## config.mk

```make
export PLATFORM = asap7
export DESIGN_NAME = intersection_phase_scheduler
export DESIGN_NICKNAME = d
export VERILOG_FILES = /design/src/rtl/tlc_pkg.sv /design/src/rtl/phase_timer.sv /design/src/rtl/intersection_phase_scheduler.sv
export SDC_FILE = /design/constraint.sdc
export NUM_CORES = 1
export LEC_CHECK = 0
export ABC_AREA = 1
export ABC_CLOCK_PERIOD_IN_PS = 310
export BUFFER_PORTS_ARGS = -buffer_cell BUFx2_ASAP7_75t_R
export CAP_MARGIN = 10
export CORE_MARGIN = 0.5
export CORE_UTILIZATION = 52
export CORNER = TC
export CTS_CLUSTER_DIAMETER = 50
export CTS_CLUSTER_SIZE = 16
export DETAILED_ROUTE_END_ITERATION = 8
export HOLD_SLACK_MARGIN = 12.0
export PLACE_DENSITY_LB_ADDON = 0.08
export SLEW_MARGIN = 10
export SYNTH_ARGS = -nofsm -noshare
export SYNTH_HDL_FRONTEND = slang
export SYNTH_SLANG_ARGS = --single-unit
```

## constraint.sdc

```tcl
# times in ps, capacitances in fF
create_clock -name clk -period 310 [get_ports clk]
set_input_delay 46.5 -clock clk [delete_from_list [all_inputs] [get_ports clk]]
set_output_delay 46.5 -clock clk [all_outputs]
set_load 3 [all_outputs]
```

## src/rtl/tlc_pkg.sv

```systemverilog
// Shared traffic-light definitions: phase codes, lamp encodings and default durations.
package tlc_pkg;

   // Phase codes as presented on the phase output.
   typedef enum logic [2:0] {
      NsGreen  = 3'd0,
      NsYellow = 3'd1,
      EwGreen  = 3'd2,
      EwYellow = 3'd3,
      PedWalk  = 3'd4,
      AllRed   = 3'd5
   } phase_e;

   // Requester most recently given right-of-way, used for rotation.
   typedef enum logic [1:0] {
      SrvNs  = 2'd0,
      SrvEw  = 2'd1,
      SrvPed = 2'd2
   } served_e;

   // One-hot lamp encodings.
   localparam logic [2:0] RED    = 3'b100;
   localparam logic [2:0] YELLOW = 3'b010;
   localparam logic [2:0] GREEN  = 3'b001;

   // Default durations in cycles, shared with the fixed-cycle controller.
   localparam int unsigned DEF_GREEN_MIN    = 5;
   localparam int unsigned DEF_GREEN_MAX    = 20;
   localparam int unsigned DEF_YELLOW_TIME  = 3;
   localparam int unsigned DEF_ALL_RED_TIME = 2;
   localparam int unsigned DEF_PED_TIME     = 10;
   localparam int unsigned DEF_CNT_W        = 8;

endpackage

```

## src/rtl/phase_timer.sv

```systemverilog
// Loadable down-counter with a zero flag, used for the timed phases.
module phase_timer #(
   parameter int unsigned CNT_W = 8
) (
   input  logic             clk,
   input  logic             reset,
   input  logic             load,
   input  logic [CNT_W-1:0] load_val,
   output logic             done
);

   logic [CNT_W-1:0] cnt_q;

   // Load on phase entry, otherwise count down and stop at zero.
   always_ff @(posedge clk) begin
      if (reset) begin
         cnt_q <= '0;
      end else if (load) begin
         cnt_q <= load_val;
      end else if (cnt_q != '0) begin
         cnt_q <= cnt_q - CNT_W'(1);
      end
   end

   assign done = (cnt_q == '0);

endmodule

```

## src/rtl/intersection_phase_scheduler.sv

```systemverilog
// Demand-driven phase scheduler for a four-way intersection with pedestrian
// service and per-direction emergency preemption.
module intersection_phase_scheduler
   import tlc_pkg::*;
#(
   parameter int unsigned GREEN_MIN    = DEF_GREEN_MIN,
   parameter int unsigned GREEN_MAX    = DEF_GREEN_MAX,
   parameter int unsigned YELLOW_TIME  = DEF_YELLOW_TIME,
   parameter int unsigned ALL_RED_TIME = DEF_ALL_RED_TIME,
   parameter int unsigned PED_TIME     = DEF_PED_TIME,
   parameter int unsigned CNT_W        = DEF_CNT_W
) (
   input  logic       clk,
   input  logic       reset,
   input  logic       ns_req,
   input  logic       ew_req,
   input  logic       ped_req,
   input  logic       emg_ns,
   input  logic       emg_ew,
   output logic [2:0] ns_leds,
   output logic [2:0] ew_leds,
   output logic       ped_allow,
   output logic [2:0] phase,
   output logic       emg_active
);

   phase_e           state_q, state_d;
   served_e          last_served_q, last_served_d;
   logic             ped_pend_q, ped_pend_d;
   logic [CNT_W-1:0] green_cnt_q, green_cnt_d;
   logic [CNT_W-1:0] green_elapsed;
   logic             entering;
   logic             timer_load;
   logic [CNT_W-1:0] timer_val;
   logic             timer_done;
   logic             ns_leave;
   logic             ew_leave;
   phase_e           next_sel;

   // Elapsed green cycles including the current one, saturating at GREEN_MAX.
   assign green_elapsed = (green_cnt_q >= CNT_W'(GREEN_MAX)) ? CNT_W'(GREEN_MAX)
                                                             : green_cnt_q + CNT_W'(1);

   // Normal (non-emergency) green exit: min-green with own demand gone, or max-green.
   assign ns_leave = (ew_req || ped_pend_q) &&
                     (((green_elapsed >= CNT_W'(GREEN_MIN)) && !ns_req) ||
                      (green_elapsed >= CNT_W'(GREEN_MAX)));
   assign ew_leave = (ns_req || ped_pend_q) &&
                     (((green_elapsed >= CNT_W'(GREEN_MIN)) && !ew_req) ||
                      (green_elapsed >= CNT_W'(GREEN_MAX)));

   // Phase chosen when all-red clearance ends: emergencies first, then rotation.
   always_comb begin
      next_sel = NsGreen;
      if (emg_ns) begin
         next_sel = NsGreen;
      end else if (emg_ew) begin
         next_sel = EwGreen;
      end else begin
         case (last_served_q)
            SrvNs: begin
               if (ew_req)          next_sel = EwGreen;
               else if (ped_pend_q) next_sel = PedWalk;
               else                 next_sel = NsGreen;
            end
            SrvEw: begin
               if (ped_pend_q)      next_sel = PedWalk;
               else if (ns_req)     next_sel = NsGreen;
               else if (ew_req)     next_sel = EwGreen;
               else                 next_sel = NsGreen;
            end
            default: begin
               if (ns_req)          next_sel = NsGreen;
               else if (ew_req)     next_sel = EwGreen;
               else                 next_sel = NsGreen;
            end
         endcase
      end
   end

   // State register.
   always_ff @(posedge clk) begin
      if (reset) begin
         state_q <= NsGreen;
      end else begin
         state_q <= state_d;
      end
   end

   // Next-state logic; emg_ns wins over emg_ew when both are asserted.
   always_comb begin
      state_d = state_q;
      unique case (state_q)
         NsGreen: begin
            if (emg_ns)                  state_d = NsGreen;
            else if (emg_ew || ns_leave) state_d = NsYellow;
         end
         EwGreen: begin
            if (emg_ns)                  state_d = EwYellow;
            else if (emg_ew)             state_d = EwGreen;
            else if (ew_leave)           state_d = EwYellow;
         end
         NsYellow, EwYellow: begin
            if (timer_done)              state_d = AllRed;
         end
         PedWalk: begin
            if (emg_ns || emg_ew || timer_done) state_d = AllRed;
         end
         AllRed: begin
            if (timer_done)              state_d = next_sel;
         end
         default:                        state_d = NsGreen;
      endcase
   end

   // Output decode from the registered state.
   always_comb begin
      ns_leds    = RED;
      ew_leds    = RED;
      ped_allow  = 1'b0;
      phase      = state_q;
      emg_active = ((state_q == NsGreen) && emg_ns) || ((state_q == EwGreen) && emg_ew);
      unique case (state_q)
         NsGreen:  ns_leds   = GREEN;
         NsYellow: ns_leds   = YELLOW;
         EwGreen:  ew_leds   = GREEN;
         EwYellow: ew_leds   = YELLOW;
         PedWalk:  ped_allow = 1'b1;
         AllRed:   ns_leds   = RED;
         default:  ns_leds   = RED;
      endcase
   end

   assign entering = (state_d != state_q);

   // Timer load value for the phase being entered; greens do not use the timer.
   always_comb begin
      timer_load = entering;
      case (state_d)
         NsYellow, EwYellow: timer_val = CNT_W'(YELLOW_TIME - 1);
         AllRed:             timer_val = CNT_W'(ALL_RED_TIME - 1);
         PedWalk:            timer_val = CNT_W'(PED_TIME - 1);
         default:            timer_val = '0;
      endcase
   end

   // Latch next-state: clearing the ped latch on walk entry beats a new press.
   always_comb begin
      ped_pend_d    = ped_pend_q;
      last_served_d = last_served_q;
      green_cnt_d   = green_cnt_q;
      if (entering && (state_d == PedWalk)) begin
         ped_pend_d = 1'b0;
      end else if (ped_req && (state_q != PedWalk)) begin
         ped_pend_d = 1'b1;
      end
      if (entering) begin
         case (state_d)
            NsGreen: last_served_d = SrvNs;
            EwGreen: last_served_d = SrvEw;
            PedWalk: last_served_d = SrvPed;
            default: last_served_d = last_served_q;
         endcase
      end
      if (entering) begin
         green_cnt_d = '0;
      end else if ((state_q == NsGreen) || (state_q == EwGreen)) begin
         green_cnt_d = green_elapsed;
      end
   end

   // Pedestrian latch, rotation pointer and elapsed-green counter.
   always_ff @(posedge clk) begin
      if (reset) begin
         ped_pend_q    <= 1'b0;
         last_served_q <= SrvNs;
         green_cnt_q   <= '0;
      end else begin
         ped_pend_q    <= ped_pend_d;
         last_served_q <= last_served_d;
         green_cnt_q   <= green_cnt_d;
      end
   end

   phase_timer #(
      .CNT_W (CNT_W)
   ) u_phase_timer (
      .clk      (clk),
      .reset    (reset),
      .load     (timer_load),
      .load_val (timer_val),
      .done     (timer_done)
   );

endmodule

```

## asap7_excerpts/config.mk

```make
# From asap7/config.mk (excerpt)
# The design's config.mk overrides what is set with ?=.
export DONT_USE_CELLS          = *x1p*_ASAP7* *xp*_ASAP7*
export DONT_USE_CELLS          += SDF* ICG*
export MIN_ROUTING_LAYER       ?= M2
export MIN_CLK_ROUTING_LAYER   ?= M4
export MAX_ROUTING_LAYER       ?= M7
```

## asap7_excerpts/tech.lef

```lef
# From asap7/lef/asap7_tech_1x_201209.lef (excerpt)
LAYER M2
  TYPE ROUTING ;
  DIRECTION HORIZONTAL ;
  WIDTH 0.018 ;
  PITCH 0.045 0.036 ;
END M2
LAYER M3
  TYPE ROUTING ;
  DIRECTION VERTICAL ;
  PITCH 0.036 ;
  WIDTH 0.018 ;
END M3
LAYER M4
  TYPE ROUTING ;
  DIRECTION HORIZONTAL ;
  PITCH 0.048 ;
  WIDTH 0.024 ;
END M4
LAYER M5
  TYPE ROUTING ;
  DIRECTION VERTICAL ;
  PITCH 0.048 ;
  WIDTH 0.024 ;
END M5
LAYER M6
  TYPE ROUTING ;
  DIRECTION HORIZONTAL ;
  PITCH 0.064 ;
  WIDTH 0.032 ;
END M6
LAYER M7
  TYPE ROUTING ;
  DIRECTION VERTICAL ;
  PITCH 0.064 ;
  WIDTH 0.032 ;
  TYPE ROUTING ;
  DIRECTION VERTICAL ;
END M7
# From asap7/lef/asap7sc7p5t_28_R_1x_220121a.lef (excerpt)
SITE asap7sc7p5t
  CLASS CORE ;
  SIZE 0.054 BY 0.270 ;
END asap7sc7p5t
```

## asap7_excerpts/setRC.tcl

```tcl
# From asap7/setRC.tcl (excerpt)
# Resistance in kohm and capacitance in fF, per um of wire. Final timing uses extracted values instead.
set_layer_rc -layer M2 -resistance 4.62311E-02 -capacitance 1.84542E-01
set_layer_rc -layer M3 -resistance 3.63251E-02 -capacitance 1.53955E-01
set_layer_rc -layer M4 -resistance 2.03083E-02 -capacitance 1.89434E-01
set_layer_rc -layer M5 -resistance 1.93005E-02 -capacitance 1.71593E-01
set_layer_rc -layer M6 -resistance 1.18619E-02 -capacitance 1.76146E-01
set_layer_rc -layer M7 -resistance 1.25311E-02 -capacitance 1.47030E-01
set_wire_rc -signal -resistance 3.23151E-02 -capacitance 1.73323E-01
set_wire_rc -clock -resistance 5.13971E-02 -capacitance 1.44549E-01
```

## asap7_excerpts/cells.lib

```liberty
/* An excerpt, not the whole library; the values are those that the flow read. It holds, for a
   selection of cell families, the type with the most total area after synthesis of the first run.
   It also covers part of the worst setup path after synthesis of the first run. Delay tables are
   given for some arcs of that path. Of an arc's conditions, only those that set its delay on the
   path are kept. Further tables are examples, with their first few index points only. Units and
   nominal conditions, the same in each file, are given once. Other cells, attributes and tables are
   omitted. */
/* asap7/lib/NLDM/asap7sc7p5t_INVBUF_RVT_TT_nldm_220122.lib.gz */
library (asap7sc7p5t_INVBUF_RVT_TT_nldm_211120) {
  delay_model : table_lookup;
  capacitive_load_unit (1,ff);
  leakage_power_unit : "1pW";
  time_unit : "1ps";
  voltage_unit : "1V";
  nom_temperature : 25;
  nom_voltage : 0.7;
  operating_conditions (PVT_0P7V_25C) {
    process : 1;
    temperature : 25;
    voltage : 0.7;
  }
  cell (INVx1_ASAP7_75t_R) {
    area : 0.04374;
    leakage_power () {
      value : 51.1588;
    }
    pin (Y) {
      direction : output;
      function : "!A";
    }
    pin (A) {
      direction : input;
      capacitance : 0.619928;
    }
  }
}
/* asap7/lib/NLDM/asap7sc7p5t_OA_RVT_TT_nldm_211120.lib.gz */
library (asap7sc7p5t_OA_RVT_TT_nldm_211120) {
  lu_table_template (delay_template_7x7_x1) {
    variable_1 : input_net_transition;
    variable_2 : total_output_net_capacitance;
  }
  cell (OAI21x1_ASAP7_75t_R) {
    area : 0.11664;
    leakage_power () {
      value : 140.085;
    }
    pin (Y) {
      direction : output;
      function : "(!A1 * !A2) + (!B)";
      timing () {
        related_pin : "B";
        timing_sense : negative_unate;
        timing_type : combinational;
        when : "(!A1 * A2)";
        cell_fall (delay_template_7x7_x1) {
          index_1 ("5, 10, 20, 40, 80, 160, 320");
          index_2 ("0.72, 1.44, 2.88, 5.76, 11.52, 23.04, 46.08");
          values ( \
            "8.22744, 10.3949, 14.5718, 22.8155, 39.2879, 71.8663, 137.19", \
            "9.81541, 11.8825, 16.1018, 24.424, 40.7615, 73.4679, 138.733", \
            "12.418, 15.0063, 19.373, 27.5656, 44.0847, 76.5652, 142.019", \
            "15.9785, 19.4435, 25.0625, 34.3845, 50.7779, 83.1818, 148.368", \
            "20.6534, 25.3402, 32.9824, 45.1841, 64.108, 96.8758, 162.109", \
            "26.772, 32.9743, 43.1117, 59.5788, 85.2036, 123.983, 189.428", \
            "34.6669, 42.8067, 56.4126, 78.2367, 112.787, 164.733, 242.815" \
          );
        }
      }
    }
    pin (A1) {
      direction : input;
      capacitance : 1.1124;
    }
    pin (A2) {
      direction : input;
      capacitance : 0.952497;
    }
    pin (B) {
      direction : input;
      capacitance : 1.25069;
    }
  }
}
/* asap7/lib/NLDM/asap7sc7p5t_SEQ_RVT_TT_nldm_220123.lib */
library (asap7sc7p5t_SEQ_RVT_TT_nldm_220123) {
  power_lut_template (passive_power_template_7x1) {
    variable_1 : input_transition_time;
  }
  cell (DFFHQNx1_ASAP7_75t_R) {
    area : 0.2916;
    leakage_power () {
      value : 229.737;
    }
    pin (QN) {
      direction : output;
      function : "IQN";
    }
    pin (CLK) {
      direction : input;
      capacitance : 0.474736;
      internal_power () {
        when : "(!D * !QN)";
        fall_power (passive_power_template_7x1) {
          index_1 ("5, 10, 20");
          values ( \
            "0.573837, 0.570405, 0.564506" \
          );
        }
      }
    }
    pin (D) {
      direction : input;
      capacitance : 0.558822;
    }
    ff (IQN,IQNN) {
      clocked_on : "CLK";
      next_state : "!D";
    }
  }
}
/* asap7/lib/NLDM/asap7sc7p5t_SIMPLE_RVT_TT_nldm_211120.lib.gz */
library (asap7sc7p5t_SIMPLE_RVT_TT_nldm_211120) {
  lu_table_template (delay_template_7x7_x1) {
    variable_1 : input_net_transition;
    variable_2 : total_output_net_capacitance;
  }
  cell (NAND2x1_ASAP7_75t_R) {
    area : 0.08748;
    leakage_power () {
      value : 91.2355;
    }
    pin (Y) {
      direction : output;
      function : "(!A) + (!B)";
    }
    pin (A) {
      direction : input;
      capacitance : 0.990183;
    }
    pin (B) {
      direction : input;
      capacitance : 0.990331;
    }
  }
  cell (NAND3x1_ASAP7_75t_R) {
    area : 0.16038;
    pin (Y) {
      direction : output;
      function : "(!A) + (!B) + (!C)";
      timing () {
        related_pin : "A";
        timing_sense : negative_unate;
        timing_type : combinational;
        cell_rise (delay_template_7x7_x1) {
          index_1 ("5, 10, 20, 40, 80, 160, 320");
          index_2 ("0.72, 1.44, 2.88, 5.76, 11.52, 23.04, 46.08");
          values ( \
            "9.71966, 12.912, 18.8652, 30.5001, 53.3119, 98.8595, 189.72", \
            "11.3583, 14.5689, 20.5383, 32.164, 55.0743, 100.603, 191.537", \
            "14.7133, 18.0417, 23.9237, 35.6687, 58.6012, 104.261, 195.142", \
            "19.5648, 24.0707, 31.2752, 42.906, 65.9822, 111.641, 202.353", \
            "26.5567, 32.7135, 42.4809, 57.1738, 81.1488, 126.105, 217.32", \
            "37.1159, 45.3909, 58.5854, 78.8915, 109.682, 156.915, 247.111", \
            "53.4561, 64.2984, 82.1594, 109.106, 151.982, 214.241, 308.337" \
          );
        }
      }
    }
    pin (A) {
      direction : input;
      capacitance : 1.29358;
    }
    pin (B) {
      direction : input;
      capacitance : 1.26033;
    }
    pin (C) {
      direction : input;
      capacitance : 1.208;
    }
  }
  cell (NOR2x1_ASAP7_75t_R) {
    area : 0.08748;
    leakage_power () {
      value : 82.0628;
    }
    pin (Y) {
      direction : output;
      function : "(!A * !B)";
    }
    pin (A) {
      direction : input;
      capacitance : 1.00136;
    }
    pin (B) {
      direction : input;
      capacitance : 1.01718;
    }
  }
}
```

* Cells and area after synthesis of the first run, for the excerpt's cell types
** Instances and area
- DFFHQNx1 :: count 19, total area 5.540 um^2
- OAI21x1 :: count 17, total area 1.983 um^2
- NOR2x1 :: count 19, total area 1.662 um^2
- NAND2x1 :: count 12, total area 1.050 um^2
- INVx1 :: count 22, total area 0.962 um^2
- NAND3x1 :: count 4, total area 0.642 um^2
- types not in the excerpt (24) :: count 73, total area 8.719 um^2
- total :: count 166, total area 20.558 um^2

* Cell delays on the worst setup path before layout of the first run
No wires, ideal clock.
** Start of the path
- Path type :: register to register
- Launch clock arrival :: 0.0 ps
** Arcs
- DFFHQNx1 :: arc CLK to QN, transitions rise to fall, input slew 0.0 ps, fanout 4, load 5.11 fF, arc delay 66.8 ps, arrival at the output 66.8 ps
- NAND3x2 :: arc A to Y, transitions fall to rise, input slew 49.0 ps, fanout 3, load 4.52 fF, arc delay 30.8 ps, arrival at the output 97.6 ps
- NOR3x2 :: arc A to Y, transitions rise to fall, input slew 37.4 ps, fanout 3, load 2.86 fF, arc delay 20.7 ps, arrival at the output 118.3 ps
- NAND3x1 :: arc A to Y, transitions fall to rise, input slew 25.4 ps, fanout 2, load 2.16 fF, arc delay 22.8 ps, arrival at the output 141.1 ps
- BUFx6f :: arc A to Y, transitions rise to rise, input slew 36.2 ps, fanout 10, load 9.42 fF, arc delay 28.9 ps, arrival at the output 170.1 ps
- OAI21x1 :: arc A2 to Y, transitions rise to fall, input slew 18.7 ps, fanout 2, load 1.76 fF, arc delay 14.2 ps, arrival at the output 184.2 ps
- NAND3x1 :: arc A to Y, transitions fall to rise, input slew 19.9 ps, fanout 2, load 2.14 fF, arc delay 20.8 ps, arrival at the output 205.1 ps
- OAI21x1 :: arc B to Y, transitions rise to fall, input slew 31.7 ps, fanout 4, load 4.12 fF, arc delay 26.5 ps, arrival at the output 231.6 ps
- OR3x1 :: arc B to Y, transitions fall to fall, input slew 34.2 ps, fanout 2, load 2.22 fF, arc delay 41.0 ps, arrival at the output 272.6 ps
- BUFx6f :: arc A to Y, transitions fall to fall, input slew 22.2 ps, fanout 10, load 19.34 fF, arc delay 32.5 ps, arrival at the output 305.1 ps
- OAI21x1 :: arc A2 to Y, transitions fall to rise, input slew 26.8 ps, fanout 1, load 0.56 fF, arc delay 14.7 ps, arrival at the output 319.7 ps
** At the end point
- Data arrival time :: 319.7 ps
- Required time :: 289.0 ps
- Setup slack :: -30.7 ps

==> results.sh, run 1 <==
export IMPL_final_common_cell="BUFx3"
export IMPL_final_cell_mix="32 x BUFx3, 21 x INVx1, 21 x BUFx2"
export IMPL_drive_above_1_share=0.445
export IMPL_numCtsBuffers=3
export IMPL_drt_m2_wl_um=141
export IMPL_ioPinCount=18
export IMPL_drt_wl_total_um=362
export IMPL_num_vias=1445
export IMPL_dieHeight_um=7.29
export IMPL_crit_top_cell="AOI21x1"
export IMPL_routedWlPerCell_um=1.37
export IMPL_hpwlAfterDp_um=298
export IMPL_drv_cap=0
export IMPL_hold_path_class="in2reg"
export IMPL_cp_end_kind="flip-flop"
export IMPL_die_area_um2=53.1
export IMPL_crit_fanout=6
export IMPL_slew_viol_final=0
export IMPL_synth_distinct_cells=30
export IMPL_hold_viol=0
export IMPL_first_pass_iters=2
export IMPL_cellLeakagePower_uw=0.0239
export IMPL_timing_final_ws_setup_ps=-3.23
export IMPL_cp_top_family="simple AND/OR/NAND/NOR gates"
export IMPL_grt_pass1_wl_um=617
export IMPL_core_area_um2=38.6
export IMPL_fin_skew_ps=3.80
export IMPL_m3_wirelength_um=199
export IMPL_crit_path_cell_trace="NAND3x2, NOR2x1, AND3x1, AOI21x1, BUFx3, NOR3x1, AOI21x1, OR3x1, BUFx6f, OAI21x1"
export IMPL_grt_use_total=0.0957
export IMPL_overflow=0
export IMPL_start_util=0.533
export IMPL_htree_levels=1
export IMPL_grt_pass1_vias=1500
export IMPL_place_ws_ps=-8.57
export IMPL_critical_path_class="reg2reg"
export IMPL_grt_max_degree=12
export IMPL_synth_seq_area_share=0.270
export IMPL_period_share=1.01
export IMPL_yosysWarnings=1
export IMPL_clk_pin_slew_worst_paths_ps=34
export IMPL_ys_ff_latch=19
export IMPL_clkLatencyLatePin_ps=47
export IMPL_setup_viol=7
export IMPL_area_growth_pct=28.9
export IMPL_peakVddDrop_mv=9.08
export IMPL_crit_slowest_cell="DFFHQNx1"
export IMPL_ant_nets=0
export IMPL_portBuffers=17
export IMPL_rsz0062_at_grt="true"
export IMPL_synthesis_instances=166
export IMPL_synth_area_um2=20.6
export IMPL_crit_path_start_kind="flip-flop"
export IMPL_drt_iter0_markers=10
export IMPL_violations="setup timing"
export IMPL_max_freq_ghz=3.19
export IMPL_fin_crit_ps=313
export IMPL_arrival_ps=348
export IMPL_avgViaCountPerCell=5.47
export IMPL_cp_required_ps=345
export IMPL_die_w_um=7.29
export IMPL_powerDensity_nw_per_um2=29700
export IMPL_nets=226
export IMPL_fp_row_count=23
export IMPL_m4_length_um=13
export IMPL_cts_sinks=19
export IMPL_slew_limit_headroom=0.821
export IMPL_route_detailed_drc=0
export IMPL_cts_buffer_depth=2
export IMPL_syn_nets=173
export IMPL_cts_tree="built"
export IMPL_p_total_uw=786
export IMPL_gp_congestion=0.526
export IMPL_cts_root_buf="BUFx2"
export IMPL_synth_area_per_cell_um2=0.124
export IMPL_critPathBufInv=2
export IMPL_slowest_delay_ps=71
export IMPL_diodes=0
export IMPL_worst_pin_slew_ps=57.4
export IMPL_run_status="finished with violations"
[cell families after synthesis]
logic type	after synthesis	synth area share
simple gates	70	0.385
buf+inv	32	0.0915
flops	19	0.270
compound gates	41	0.223
xor+xnor	4	0.0312
[tightest hold or removal path, cell delays in order]
cell     delay [ps]
BUFx2            13
BUFx2            20
AOI21x1           9
[synthesized netlist by cell type]
cell type / n / area (um2)
INVx1: 22 / 0.962
DFFHQNx1: 19 / 5.54
NOR2x1: 19 / 1.66
OAI21x1: 17 / 1.98
NAND2x1: 12 / 1.05
NOR2x2: 10 / 1.46
AND3x1: 7 / 0.612
AO21x1: 7 / 0.612
AOI21x1: 6 / 0.700
OA21x2: 6 / 0.612
AND2x2: 5 / 0.437
NAND3x1: 4 / 0.642
OR3x1: 4 / 0.350
BUFx6f: 3 / 0.437
INVx2: 3 / 0.175
NOR3x1: 3 / 0.481
AO32x1: 2 / 0.233
BUFx2: 2 / 0.146
NAND2x2: 2 / 0.292
XNOR2x2: 2 / 0.321
XOR2x2: 2 / 0.321
AND2x4: 1 / 0.146
AND3x4: 1 / 0.204
AOI211x1: 1 / 0.175
INVx3: 1 / 0.0729
INVx4: 1 / 0.0875
NAND3x2: 1 / 0.292
NOR3x2: 1 / 0.292
OA211x2: 1 / 0.117
OAI22x1: 1 / 0.146
[layout make-up]
class,instances,area [um2]
Inverter,27,1.31
Fill cell,205,12.1
Multi-Input combinational cell,115,13.3
Clock buffer,4,0.423
Timing Repair Buffer,53,4.55
Tap cell,46,1.34
Sequential cell,19,5.54
[sequential cells by signal, indices dropped and copies added (netlist names)]
| register | flops |
|---|---|
| green_cnt_q | 5 |
| last_served_q | 2 |
| ped_pend_q | 1 |
| phase | 3 |
| u_phase_timer.cnt_q | 8 |
[per-stage QoR]
stage	utilization	std cells	setup TNS, ps	cell area, um2	hold WS, ps
floorplan	-	166	-292	20.6	41.2
CTS	0.675	259	-2.25	26.0	23.3
global placement	0.652	251	-22.4	25.2	64.7
detailed placement	0.652	251	-82.5	25.2	65.0
global route	0.687	264	-115	26.5	21.8
finish	0.687	264	-7.33	26.5	23.3
[layer usage]
layer	track usage	part of all wire	up-vias
M1	-	-	636
M2	0.193	0.39	765
M3	0.223	0.55	33
M4	0.0172	0.036	11
M5	0.0261	0.019	0
M6	0	0	0
M7	0	0	-
[path summary, 6_finish.rpt]
path	start	endpoint	slack [ps]	cells past startpoint
setup / recovery	u_phase_timer.cnt_q[2]$_SDFFE_PP0P_	u_phase_timer.cnt_q[0]$_SDFFE_PP0P_	-3	10
hold / removal	reset	last_served_q[1]$_SDFFE_PP0P_	23	3
hold reg to reg	last_served_q[1]$_SDFFE_PP0P_	last_served_q[1]$_SDFFE_PP0P_	67	3
setup reg to reg	u_phase_timer.cnt_q[2]$_SDFFE_PP0P_	u_phase_timer.cnt_q[0]$_SDFFE_PP0P_	-3	10
[report_power, final]
group | switching (uW) | internal (uW)
sequential | 19.4 | 112
clock | 23.2 | 23.5
combinational | 326 | 281
[repair_timing]
item	CTS	global route
hold endpoints to repair	1	0
pin swaps	4	6
resized for setup	1	1
setup endpoints to repair	14	15
hold buffers	1	0
setup buffers	3	5
Power figures use the tool's default switching activity.
==> run 2: changes to the inputs <==
Settings changed: GPL_TIMING_DRIVEN set to 0.
==> results.sh, run 2 (synthesized netlist as in run 1, its figures left out) <==
export IMPL_post_dp_cell_area_um2=23.2
export IMPL_die_w_um=7.29
export IMPL_overflow=0
export IMPL_final_common_cell="BUFx2"
export IMPL_p_clk_frac=0.047
export IMPL_grt_max_degree=11
export IMPL_first_pass_iters=3
export IMPL_fp_row_count=23
export IMPL_final_util=0.668
export IMPL_violations="setup timing"
export IMPL_portBuffers=17
export IMPL_area_growth_pct=25.2
export IMPL_cts_sinks=19
export IMPL_drive_above_1_share=0.433
export IMPL_largest_reg_flops=8
export IMPL_power_switching_uw=367
export IMPL_final_cell_mix="23 x BUFx2, 21 x BUFx3, 21 x INVx1"
export IMPL_run_status="finished with violations"
export IMPL_cts_root_buf="BUFx2"
export IMPL_core_area_um2=38.6
export IMPL_netSwitchingFraction=0.480
export IMPL_cts_buffer_depth=2
export IMPL_arrival_ps=360
export IMPL_drv_cap=0
export IMPL_diodes=0
export IMPL_ioPinCount=18
export IMPL_clk_pin_slew_worst_paths_ps=33
export IMPL_drt_iter0_markers=15
export IMPL_drt_m2_wl_um=131
export IMPL_p_comb_frac=0.784
export IMPL_slew_viol_final=0
export IMPL_p_total_uw=764
export IMPL_powerDensity_nw_per_um2=29700
export IMPL_rsz0062_at_grt="true"
export IMPL_fin_skew_ps=3.92
export IMPL_clkLatencyLatePin_ps=46
export IMPL_worst_pin_slew_ps=56.8
export IMPL_grt_use_total=0.0908
export IMPL_slew_limit_headroom=0.822
export IMPL_num_vias=1460
export IMPL_numCtsBuffers=3
export IMPL_place_ws_ps=-51.2
export IMPL_hpwlAfterDp_um=272
export IMPL_drt_wl_total_um=342
export IMPL_ant_nets=0
export IMPL_start_util=0.533
export IMPL_p_seq_frac=0.169
export IMPL_cp_end_kind="flip-flop"
export IMPL_fillers=221
export IMPL_setup_viol=14
export IMPL_m3_wirelength_um=187
export IMPL_grt_pass1_wl_um=581
export IMPL_cellLeakagePower_uw=0.0230
export IMPL_peakVddDrop_mv=8.70
export IMPL_max_freq_ghz=3.11
export IMPL_cts_tree="built"
export IMPL_dieHeight_um=7.29
export IMPL_hold_viol=0
export IMPL_die_area_um2=53.1
export IMPL_gp_congestion=0.488
export IMPL_htree_levels=1
export IMPL_cp_required_ps=348
export IMPL_route_detailed_drc=0
export IMPL_avgViaCountPerCell=5.70
export IMPL_timing_final_ws_setup_ps=-12.1
export IMPL_period_share=1.04
export IMPL_final_area_um2=25.7
export IMPL_hold_path_class="in2reg"
export IMPL_grt_pass1_vias=1438
export IMPL_fin_crit_ps=322
export IMPL_nets=218
export IMPL_crit_fanout=5
export IMPL_m4_length_um=16
export IMPL_intPower_uw=397
export IMPL_largest_register="u_phase_timer.cnt_q"
export IMPL_crit_path_start_kind="flip-flop"
export IMPL_critical_path_class="reg2reg"
export IMPL_holdWs_ps=25.0
export IMPL_routedWlPerCell_um=1.34
[run 2: cell count changes in the layout (fill, tap and decap cells not counted), sizes merged]
cell / change
BUF: -8
[run 2: metrics by stage]
step,instances,setup TNS (ps)
floorplan,166,-292
global placement,229,-529
detailed placement,229,-598
CTS,251,-105
global route,256,-328
finish,256,-134
[run 2: repair_timing]
| action | in CTS | in global routing |
|---|---|---|
| hold buffers | 1 | 0 |
| pin swaps | 7 | 6 |
| gates cloned | 1 | 0 |
| endpoints found under the hold margin | 1 | 0 |
| setup endpoints to repair | 16 | 16 |
| setup buffers | 16 | 6 |
| resized for setup | 9 | 2 |
[run 2: worst paths after layout]
| path | from | to | slack [ps] | cells after the start |
|---|---|---|---|---|
| max reg2reg | u_phase_timer.cnt_q[0]$_SDFFE_PP0P_ | u_phase_timer.cnt_q[0]$_SDFFE_PP0P_ | -12 | 10 |
| min reg2reg | green_cnt_q[4]$_SDFFE_PP0P_ | green_cnt_q[4]$_SDFFE_PP0P_ | 66 | 2 |
| min | reset | last_served_q[1]$_SDFFE_PP0P_ | 25 | 3 |
| max | u_phase_timer.cnt_q[0]$_SDFFE_PP0P_ | u_phase_timer.cnt_q[0]$_SDFFE_PP0P_ | -12 | 10 |
[run 2: power by group through the flow]
| stage | Clock [uW] | Combinational [uW] | Sequential [uW] |
|---|---|---|---|
| final | 35.9 | 598 | 129 |
| after global routing | 38.5 | 623 | 131 |
| after CTS | 37.1 | 571 | 129 |
| after detailed placement | 0 | 482 | 136 |
| after global placement | 0 | 477 | 135 |
| after floorplan | 0 | 432 | 133 |
[run 2: final cells by class]
type                    instances  area (um2)  share of cell area
flip-flops and latches         19        5.55               0.216
inverters                      27        1.34              0.0521
plain buffers                   5       0.598              0.0232
repair buffers                 40        3.35               0.130
clock buffers                   4       0.292              0.0113
multi-input cells             115        13.3               0.515
well taps                      46        1.34              0.0521
[run 2: routing by layer]
layer	vias to the layer above	GRT usage	share of wire
M1	620	-	-
M5	0	0.0296	0.020
M2	783	0.184	0.38
M4	11	0.0164	0.047
M6	0	0	0
M3	46	0.208	0.55
M7	-	0	0
[run 2: critical path, stage by stage, from the launching register on]
cell	delay, ps
DFFHQNx2	73
NAND3x2	31
NOR3x2	19
NAND3x1	22
BUFx6f	24
OAI21x1	13
NAND3x1	21
OAI21x1	19
OR3x1	44
BUFx6f	30
OAI21x1	14
==> run 3: changes to the inputs <==
Settings changed: ABC_AREA 1 to 0, CORE_UTILIZATION 52 to 51, SLEW_MARGIN 10 to 20.
==> results.sh, run 3 <==
export IMPL_final_common_cell="BUFx2"
export IMPL_clk_pin_slew_worst_paths_ps=37
export IMPL_synthesis_instances=136
export IMPL_synthAdderAreaFrac=0
export IMPL_crit_path_start_kind="flip-flop"
export IMPL_yosys_area_share_simple=0.307
export IMPL_synth_compound_area_share=0.259
export IMPL_holdPathEnd="last_served_q[1]$_SDFFE_PP0P_"
export IMPL_synth_seq_area_share=0.326
export IMPL_final_area_um2=20.6
export IMPL_first_pass_iters=3
export IMPL_use_m2=0.196
export IMPL_async_flop_share=0
export IMPL_dieHeight_um=6.77
export IMPL_hold_path_cell_count=2
export IMPL_syn_nets=143
export IMPL_slowest_delay_ps=64
export IMPL_htree_levels=1
export IMPL_clkLatencyLatePin_ps=48
export IMPL_largest_register="u_phase_timer.cnt_q"
export IMPL_cp_top_family="simple AND/OR/NAND/NOR gates"
export IMPL_critical_path_class="reg2reg"
export IMPL_fin_crit_ps=304
export IMPL_critPathBufInv=0
export IMPL_peakVddDrop_mv=10.1
export IMPL_largest_reg_flops=8
export IMPL_grt_max_degree=12
export IMPL_area_growth_pct=21.4
export IMPL_yosysWarnings=1
export IMPL_period_share=0.981
export IMPL_crit_fanout=7
export IMPL_m3_wirelength_um=155
export IMPL_setup_viol=0
export IMPL_cp_end_kind="flip-flop"
export IMPL_avgViaCountPerCell=5.97
export IMPL_drv_cap=0
export IMPL_holdWs_ps=17.2
export IMPL_portBuffers=16
export IMPL_final_cell_mix="20 x BUFx2, 19 x DFFHQNx1, 14 x INVx1"
export IMPL_max_freq_ghz=3.29
export IMPL_cts_sinks=19
export IMPL_core_area_um2=32.5
export IMPL_grt_use_total=0.0885
export IMPL_ant_nets=0
export IMPL_grt_pass1_vias=1150
export IMPL_slew_limit_headroom=0.809
export IMPL_post_dp_cell_area_um2=19.4
export IMPL_synthXorXnorAreaFrac=0.0378
export IMPL_cts_root_buf="BUFx2"
export IMPL_run_status="complete, no violations"
export IMPL_ioPinCount=18
export IMPL_cts_buffer_depth=2
export IMPL_yosys_area_top_type="DFFHQNx1"
export IMPL_route_detailed_drc=0
export IMPL_synth_area_top_cells="DFFHQNx1 33%, AO21x1 5.7%, AND2x2 5.2%"
export IMPL_yosysTopAreaCellShare=0.326
export IMPL_hold_viol=0
export IMPL_m4_length_um=19
export IMPL_ff2ff_path_depth=7
export IMPL_synth_distinct_cells=28
export IMPL_r2r_start="u_phase_timer.cnt_q[1]$_SDFFE_PP0P_"
export IMPL_synth_area_per_cell_um2=0.125
export IMPL_diodes=0
export IMPL_synth_area_um2=17.0
export IMPL_fp_row_count=21
export IMPL_synthTopCellsByCount="19 x DFFHQNx1, 14 x INVx1, 11 x AO21x1"
export IMPL_cts_tree="built"
export IMPL_overflow=0
export IMPL_cellLeakagePower_uw=0.0191
export IMPL_synth_most_common_cell="DFFHQNx1"
export IMPL_rrSetupSlack_ps=6
export IMPL_grt_util_m4=0.0193
export IMPL_hpwlAfterDp_um=224
export IMPL_ys_ff_latch=19
export IMPL_fin_skew_ps=5.14
export IMPL_worst_pin_slew_ps=61.0
export IMPL_powerDensity_nw_per_um2=20300
export IMPL_start_util=0.523
export IMPL_drive_above_1_share=0.424
export IMPL_hp_start="reset"
export IMPL_crit_slowest_cell="DFFHQNx1"
export IMPL_regToRegEndpoint="u_phase_timer.cnt_q[7]$_SDFFE_PP0P_"
export IMPL_gp_congestion=0.475
export IMPL_drt_iter0_markers=2
export IMPL_nets=173
export IMPL_drt_wl_total_um=301
export IMPL_cp_required_ps=346
export IMPL_die_w_um=6.77
export IMPL_die_area_um2=45.8
export IMPL_crit_path_cell_trace="AND3x2, AND3x4, AO21x2, AOI21x1, OAI21x1, AND3x4, AND3x2"
export IMPL_numCtsBuffers=3
export IMPL_num_vias=1236
export IMPL_use_m3=0.193
export IMPL_synth_comb_area_leader="simple AND/OR/NAND/NOR gates"
export IMPL_ys_flop_type="DFFHQNx1"
export IMPL_grt_pass1_wl_um=498
export IMPL_hold_path_class="in2reg"
export IMPL_slew_viol_final=0
export IMPL_busiest_layer="M2"
export IMPL_routedWlPerCell_um=1.45
export IMPL_drt_m2_wl_um=120
export IMPL_arrival_ps=340
-- run 3: per-stage QoR --
stage          instances  utilization  setup WS (ps)  TNS (ps)  power (uW)
2_1_floorplan        136            -           12.1         0         324
4_1_cts              203        0.624           1.73         0         407
3_3_place_gp         194        0.597         -0.846     -1.40         349
6_report             207        0.635           5.80         0         418
3_5_place_dp         194        0.597          -3.46     -9.20         352
5_1_grt              207        0.635         -0.336    -0.336         430
-- run 3: repair_timing --
action | CTS | global route
resized for setup | 0 | 1
pin swaps | 0 | 3
setup buffers | 5 | 3
gates cloned | 0 | 1
hold buffers | 0 | 0
setup endpoints to repair | 4 | 8
-- run 3: where the power goes --
part | total, uW | switching [uW] | internal, uW
sequential | 119 | 14.5 | 104
clock | 47.3 | 23.8 | 23.5
combinational | 252 | 120 | 132
total | 418 | 158 | 260
-- run 3: final cells by class --
class,instances,area [um2]
buffer,5,0.452
clock buffer,4,0.423
fill,183,11.8
inverter,16,0.729
multi-input combinational,97,10.4
sequential,19,5.54
tap,42,1.22
timing repair buffer,24,1.87
-- run 3: worst max path at each step --
stage                                             start                                   to  slack (ps)  cells past startpoint
detailed placement  u_phase_timer.cnt_q[0]$_SDFFE_PP0P_  u_phase_timer.cnt_q[7]$_SDFFE_PP0P_          -3                      7
CTS                 u_phase_timer.cnt_q[5]$_SDFFE_PP0P_  u_phase_timer.cnt_q[7]$_SDFFE_PP0P_           2                      7
floorplan           u_phase_timer.cnt_q[6]$_SDFFE_PP0P_  u_phase_timer.cnt_q[7]$_SDFFE_PP0P_          12                      7
global placement    u_phase_timer.cnt_q[0]$_SDFFE_PP0P_  u_phase_timer.cnt_q[7]$_SDFFE_PP0P_        -0.8                      7
global route                green_cnt_q[4]$_SDFFE_PP0P_  u_phase_timer.cnt_q[1]$_SDFFE_PP0P_        -0.3                      9
finish              u_phase_timer.cnt_q[1]$_SDFFE_PP0P_  u_phase_timer.cnt_q[7]$_SDFFE_PP0P_           6                      7
-- run 3: per-layer routing --
layer  share of wire  vias to the layer above
M7                 0                        -
M6                 0                        0
M5             0.020                        0
M4             0.063                       11
M3              0.51                       44
M2              0.40                      649
M1                 -                      532
-- run 3: worst reg2reg max path, stage by stage, from the launching register on --
cell and delay, ps:
DFFHQNx1 64, AND3x2 45, AND3x4 36, AO21x2 29
AOI21x1 15, OAI21x1 34, AND3x4 40, AND3x2 29
-- run 3: logic make-up (layout without fill, tap and decap cells) --
| kind of cell | count (synthesis) | in the layout |
|---|---|---|
| AND/OR/NAND/NOR | 52 | 53 |
| AO/OA/AOI/OAI | 40 | 40 |
| buffers and inverters | 21 | 49 |
| flip-flops | 19 | 19 |
| XOR/XNOR | 4 | 4 |
